File: src/rtl/display_pkg.sv
// rtl/display_pkg.sv - shared types, widths and slot search for the digit scanner
// BLANK_GAP_EN adds the BLANK state to the state enum.
package display_pkg;

   localparam int SLOT_W    = 3;
   localparam int VAL_W     = 4;
   localparam int MAX_SLOTS = 2 ** SLOT_W;

   typedef enum logic [1:0] {
      IDLE,
      SHOW
`ifdef BLANK_GAP_EN
      , BLANK
`endif
   } scan_state_e;

   // Circular ascending search starting just above cur; returns cur when it is the only enabled slot.
   function automatic logic [SLOT_W-1:0] next_enabled_slot(
      input logic [MAX_SLOTS-1:0] mask,
      input logic [SLOT_W-1:0]    cur,
      input int                   num_slots
   );
      logic [SLOT_W-1:0] res;
      logic              found;
      int                idx;
      res   = cur;
      found = 1'b0;
      for (int k = 1; k <= MAX_SLOTS; k++) begin
         if (k <= num_slots && !found) begin
            idx = int'(cur) + k;
            if (idx >= num_slots) idx = idx - num_slots;
            if (mask[idx[SLOT_W-1:0]]) begin
               res   = idx[SLOT_W-1:0];
               found = 1'b1;
            end
         end
      end
      return res;
   endfunction

endpackage

File: src/rtl/scan_tick_gen.sv
// rtl/scan_tick_gen.sv - free-running prescaler with sync clear, one-cycle tick every DIV cycles
module scan_tick_gen #(
   parameter int DIV = 4
) (
   input  logic clk,
   input  logic rst,
   input  logic clr,
   output logic tick
);

   localparam int           W    = (DIV > 1) ? $clog2(DIV) : 1;
   localparam logic [W-1:0] LAST = W'(DIV - 1);

   logic [W-1:0] cnt;

   always_ff @(posedge clk) begin
      if (rst || clr) begin
         cnt <= '0;
      end else if (cnt == LAST) begin
         cnt <= '0;
      end else begin
         cnt <= cnt + W'(1);
      end
   end

   assign tick = (cnt == LAST) && !clr;

endmodule

File: src/rtl/display_scan_ctrl.sv
// rtl/display_scan_ctrl.sv - double-buffered 7-seg slot scanner driving AN/D
// Define BLANK_GAP_EN to insert a BLANK_CYC-cycle dark gap after each slot.
module display_scan_ctrl
   import display_pkg::*;
#(
   parameter int NUM_SLOTS = 6,
   parameter int AN_W      = SLOT_W,
   parameter int D_W       = VAL_W,
   parameter int DIV       = 100000,
   parameter int BLANK_CYC = 16
) (
   input  logic                 clk,
   input  logic                 rst,
   input  logic                 wr_en,
   input  logic [AN_W-1:0]      wr_slot,
   input  logic [D_W-1:0]       wr_data,
   input  logic [NUM_SLOTS-1:0] slot_mask,
   output logic [AN_W-1:0]      AN,
   output logic [D_W-1:0]       D,
   output logic                 valid,
   output logic                 frame_done
);

   localparam logic [AN_W:0] SLOT_LIMIT = (AN_W + 1)'(NUM_SLOTS);

   scan_state_e     state, state_nx;
   logic [AN_W-1:0] slot_nx, adv_slot, first_slot;
   logic [D_W-1:0]  d_nx;
   logic [D_W-1:0]  shadow [NUM_SLOTS];
   logic [D_W-1:0]  active [NUM_SLOTS];
   logic            load, fd_nx, adv_wrap;
   logic            show_tick, show_clr;

   assign show_clr = (state != SHOW) || (slot_mask == '0);

   scan_tick_gen #(.DIV(DIV)) u_show_tick (
      .clk  (clk),
      .rst  (rst),
      .clr  (show_clr),
      .tick (show_tick)
   );

`ifdef BLANK_GAP_EN
   logic blank_tick;

   scan_tick_gen #(.DIV(BLANK_CYC)) u_blank_tick (
      .clk  (clk),
      .rst  (rst),
      .clr  (state != BLANK),
      .tick (blank_tick)
   );
`endif

   assign adv_slot   = AN_W'(next_enabled_slot(MAX_SLOTS'(slot_mask), SLOT_W'(AN), NUM_SLOTS));
   assign first_slot = AN_W'(next_enabled_slot(MAX_SLOTS'(slot_mask), SLOT_W'(NUM_SLOTS - 1), NUM_SLOTS));
   assign adv_wrap   = (adv_slot <= AN);

   always_comb begin
      state_nx = state;
      slot_nx  = AN;
      load     = 1'b0;
      fd_nx    = 1'b0;
      d_nx     = '0;
      if (slot_mask == '0) begin
         state_nx = IDLE;
         slot_nx  = '0;
      end else begin
         case (state)
            IDLE: begin
               state_nx = SHOW;
               slot_nx  = first_slot;
               load     = 1'b1;
            end
            SHOW: begin
               if (show_tick) begin
`ifdef BLANK_GAP_EN
                  state_nx = BLANK;
`else
                  slot_nx = adv_slot;
                  load    = adv_wrap;
                  fd_nx   = adv_wrap;
`endif
               end
            end
`ifdef BLANK_GAP_EN
            BLANK: begin
               if (blank_tick) begin
                  state_nx = SHOW;
                  slot_nx  = adv_slot;
                  load     = adv_wrap;
                  fd_nx    = adv_wrap;
               end
            end
`endif
            default: begin
               state_nx = IDLE;
               slot_nx  = '0;
            end
         endcase
      end
      // On a frame load the new slot must show the buffer being loaded, not the stale one.
      if (state_nx == SHOW) begin
         d_nx = load ? shadow[slot_nx] : active[slot_nx];
      end
   end

   always_ff @(posedge clk) begin
      if (rst) begin
         state      <= IDLE;
         AN         <= '0;
         D          <= '0;
         valid      <= 1'b0;
         frame_done <= 1'b0;
         for (int i = 0; i < NUM_SLOTS; i++) begin
            shadow[i] <= '0;
            active[i] <= '0;
         end
      end else begin
         state      <= state_nx;
         AN         <= slot_nx;
         D          <= d_nx;
         valid      <= (state_nx == SHOW);
         frame_done <= fd_nx;
         if (load) begin
            for (int i = 0; i < NUM_SLOTS; i++) begin
               active[i] <= shadow[i];
            end
         end
         if (wr_en && ({1'b0, wr_slot} < SLOT_LIMIT)) begin
            shadow[wr_slot] <= wr_data;
         end
      end
   end

endmodule
File: config.mk
export PLATFORM = ihp-sg13g2
export DESIGN_NAME = display_scan_ctrl
export DESIGN_NICKNAME = d
export VERILOG_FILES = /design/src/rtl/display_pkg.sv /design/src/rtl/scan_tick_gen.sv /design/src/rtl/display_scan_ctrl.sv
export SDC_FILE = /design/constraint.sdc
export NUM_CORES = 1
export LEC_CHECK = 0
export ABC_AREA = 1
export BUFFER_PORTS_ARGS = -buffer_cell sg13g2_buf_2
export CAP_MARGIN = 10
export CELL_PAD_IN_SITES_DETAIL_PLACEMENT = 0
export CELL_PAD_IN_SITES_GLOBAL_PLACEMENT = 2
export CORE_MARGIN = 17
export CORE_UTILIZATION = 42
export CTS_BUF_LIST = sg13g2_buf_16
export CTS_CLUSTER_DIAMETER = 100
export DETAILED_ROUTE_END_ITERATION = 8
export PLACE_DENSITY_LB_ADDON = 0.1
export SYNTH_ARGS = -nofsm -noshare
export SYNTH_HDL_FRONTEND = slang
export SYNTH_HIERARCHICAL = 1
export SYNTH_SLANG_ARGS = --single-unit
File: constraint.sdc
create_clock -name clk -period 3.8 [get_ports clk]
set_input_delay 0.57 -clock clk [delete_from_list [all_inputs] [get_ports clk]]
set_output_delay 0.57 -clock clk [all_outputs]
set_load 0.01 [all_outputs]
==> impl_metrics.py <==
metrics = {
    "outcome": {
        "outcome": "complete, but fails checks",
        "failed_checks": "fanout limit",
    },
    "clock_network": {
        "clk_pin_slew_ns": 0.02,
        "clk_latency_ns": 0.21,
        "cts_setup_buffers": 0,
        "numCtsBuffers": 17,
        "ctsLongestPathBuffers": 2,
        "clkSinkCount": 74,
        "cts_tree": "done",
        "htreeDepth": 4,
        "cts_resized": 0,
        "ctsHoldBuffers": 0,
        "clock-root-buffer": "buf_16",
    },
    "synth": {
        "ys.warnings.count": 8,
        "synth_simple_gate_area_share_pct": 33.5,
        "synth_comb_area_leader": "simple AND/OR/NAND/NOR gates",
        "synth_compound_area_share_pct": 10.4,
        "syn_avg_cell_area_sq_um": 13.5,
        "synth.cell_area_sq_um": 7990,
        "seq_area_frac_synth_pct": 45.4,
        "synthFlopType": "dfrbpq_1",
        "synth_seq_cells": 74,
        "synthXorXnorAreaFrac_pct": 0.545,
        "synth_cells": 591,
        "synth_cell_type_count": 30,
        "synthMuxAreaShare_pct": 0,
    },
    "routing": {
        "vias_per_cell": 5.17,
        "drt_wl_total_um": 13200,
        "drc": 0,
        "drtIter0Drc": 141,
        "drt-pass1-iter-count": 4,
        "vias": 3708,
        "ant_nets": 0,
        "wire_per_inst_um": 18.4,
    },
    "global_routing": {
        "grt_pass1_vias": 3705,
        "grt_pass1_wl_um": 21700,
        "grt_overflow": 0,
        "grt_max_degree": 17,
        "grt_antenna_before_repair": 0,
        "track_usage_pct": 6.39,
    },
    "timing": {
        "fin_skew_ns": 0.00434,
        "rsz0062_at_grt": "no",
        "finalSetupViolCount": 0,
        "worst_pin_slew_ns": 0.385,
        "drv_fanout": 1,
        "period_minus_slack_ns": 2.80,
        "hold-worst-slack_ns": 0.278,
        "fmax_mhz": 357,
        "fin_crit_sh_pct": 73.7,
        "hold_viol": 0,
        "drv_slew": 0,
        "tns_ns": 0,
        "max_slew_margin_pct": 84.6,
    },
    "die": {
        "row_count": 35,
        "dieHeight_um": 172,
        "taps": 0,
        "core_sq_um": 18200,
        "io_pins": 25,
        "dieArea_sq_um": 29600,
        "fp.dieW_um": 172,
        "initial_core_util_pct": 44.0,
    },
    "worst_setup_path": {
        "crit_type": "reg -> reg",
        "cp-start-kind": "flip-flop",
        "crit_required_ns": 3.89,
        "arrival_ns": 2.89,
        "cp_max_fo": 7,
        "critPathCaptureType": "flip-flop",
    },
    "final_layout": {
        "multiInputGateArea_sq_um": 3550,
        "diodes": 0,
        "fillers": 1110,
        "drive_gt1_share_pct": 13.2,
        "layout.nets": 729,
        "layout_commonest_cell": "nand2_1",
        "final_area_sq_um": 9420,
        "layout_common_cells": "nand2_1, inv_1, dfrbpq_1, tiehi, nor2_1",
        "fin_util_pct": 51.9,
        "seqCellArea_sq_um": 3630,
        "syn_to_final_growth_pct": 17.9,
    },
    "place": {
        "io_buffers": 24,
        "gp_congestion": 0.479,
        "postPlaceCellArea_sq_um": 8620,
        "hpwl_um": 10600,
    },
    "power": {
        "p_leak_uw": 0.581,
        "ir_drop_v": 0.00595,
        "total_power_uw": 2130,
        "p_per_area_nw_per_um2": 226,
    },
    "run": {
        "drv_cap": 0,
    },
    "min_path": {
        "hp-class": "reg -> reg",
    },
}
## state kept, by name, indices dropped and copies added, names as in the netlist
register and count:
shadow 24, AN 3, u_show_tick/cnt 17, D 4, active 24, state 1
frame_done 1
## worst paths after layout
path	from	endpoint	slack [ns]	cells past startpoint
setup reg to reg	AN[0]	D[2]	1.0	24
hold reg to reg	u_show_tick/cnt[0]	u_show_tick/cnt[0]	0.28	1
setup / recovery	AN[0]	D[2]	1.0	24
hold / removal	u_show_tick/cnt[0]	u_show_tick/cnt[0]	0.28	1
## cell type report
| type | instances | share of cell area (%) |
|---|---|---|
| Sequential cell | 74 | 38.5 |
| Clock buffer | 17 | 8.19 |
| Tie cell | 74 | 5.70 |
| Timing Repair Buffer | 49 | 4.24 |
| Multi-Input combinational cell | 407 | 37.7 |
| Clock inverter | 6 | 0.347 |
| Inverter | 90 | 5.37 |
## power breakdown
| group | internal [uW] | switching (uW) |
|---|---|---|
| clock | 649 | 266 |
| combinational | 40.9 | 87.9 |
| sequential | 1070 | 7.05 |
## routing by layer
| layer | wire (um) | global-route usage, % | up-vias |
|---|---|---|---|
| Metal2 | 7340 | 16.2 | 1568 |
| Metal4 | 157 | 0 | 0 |
| Metal3 | 5700 | 10.1 | 37 |
| Metal5 | 0 | 0 | - |
| Metal1 | - | - | 2103 |
## cell families (layout without fill, tap and decap cells)
| group | after synthesis | after routing |
|---|---|---|
| buf+inv | 108 | 162 |
| flops | 74 | 74 |
| xor+xnor | 3 | 3 |
| simple gates | 315 | 315 |
| compound gates | 89 | 89 |
| other cells | 2 | 74 |
## synthesized netlist by cell type (2+ instances only)
cell | number | area [sq um]
buf_2 | 4 | 36.3
a21oi_1 | 25 | 227
nand2_1 | 126 | 914
dfrbpq_1 | 74 | 3630
nor3_2 | 7 | 114
nand3b_1 | 3 | 38.1
buf_8 | 6 | 142
nor3_1 | 23 | 209
inv_2 | 2 | 14.5
xnor2_1 | 2 | 29.0
a21o_1 | 4 | 50.8
nand4_1 | 6 | 65.3
nor4_1 | 3 | 32.7
buf_1 | 4 | 29.0
buf_4 | 3 | 43.5
and2_1 | 2 | 18.1
o21ai_1 | 59 | 535
nor2b_1 | 6 | 54.4
tiehi | 2 | 14.5
nand2_2 | 38 | 414
nand2b_1 | 8 | 72.6
nand3_1 | 28 | 254
nor2_2 | 4 | 43.5
inv_1 | 87 | 474
nor2_1 | 60 | 435
## worst max-delay path, cell delays in order (launching register included)
cell	delay, ns
dfrbpq_1	0.20
buf_1	0.15
buf_1	0.15
nor2_2	0.07
xnor2_1	0.12
nor2_2	0.12
inv_1	0.05
nand2_1	0.04
nand3_1	0.16
nor2_2	0.14
nand3_1	0.18
nand2_2	0.08
nand2_1	0.07
xnor2_1	0.11
nand2_2	0.08
nand2_2	0.07
nand2_2	0.11
buf_1	0.15
buf_1	0.16
a21oi_1	0.10
o21ai_1	0.10
nand2_1	0.06
nand2_1	0.07
nand2_1	0.04
nor2b_1	0.09
## metrics by stage
step           setup slack [ns]  instances
2_1_floorplan              1.57        663
3_3_place_gp              0.864        694
3_5_place_dp              0.865        694
4_1_cts                   0.934        717
5_1_grt                   0.594        717
6_report                  0.999        717
Note: power is estimated with default switching activity, not from simulation.
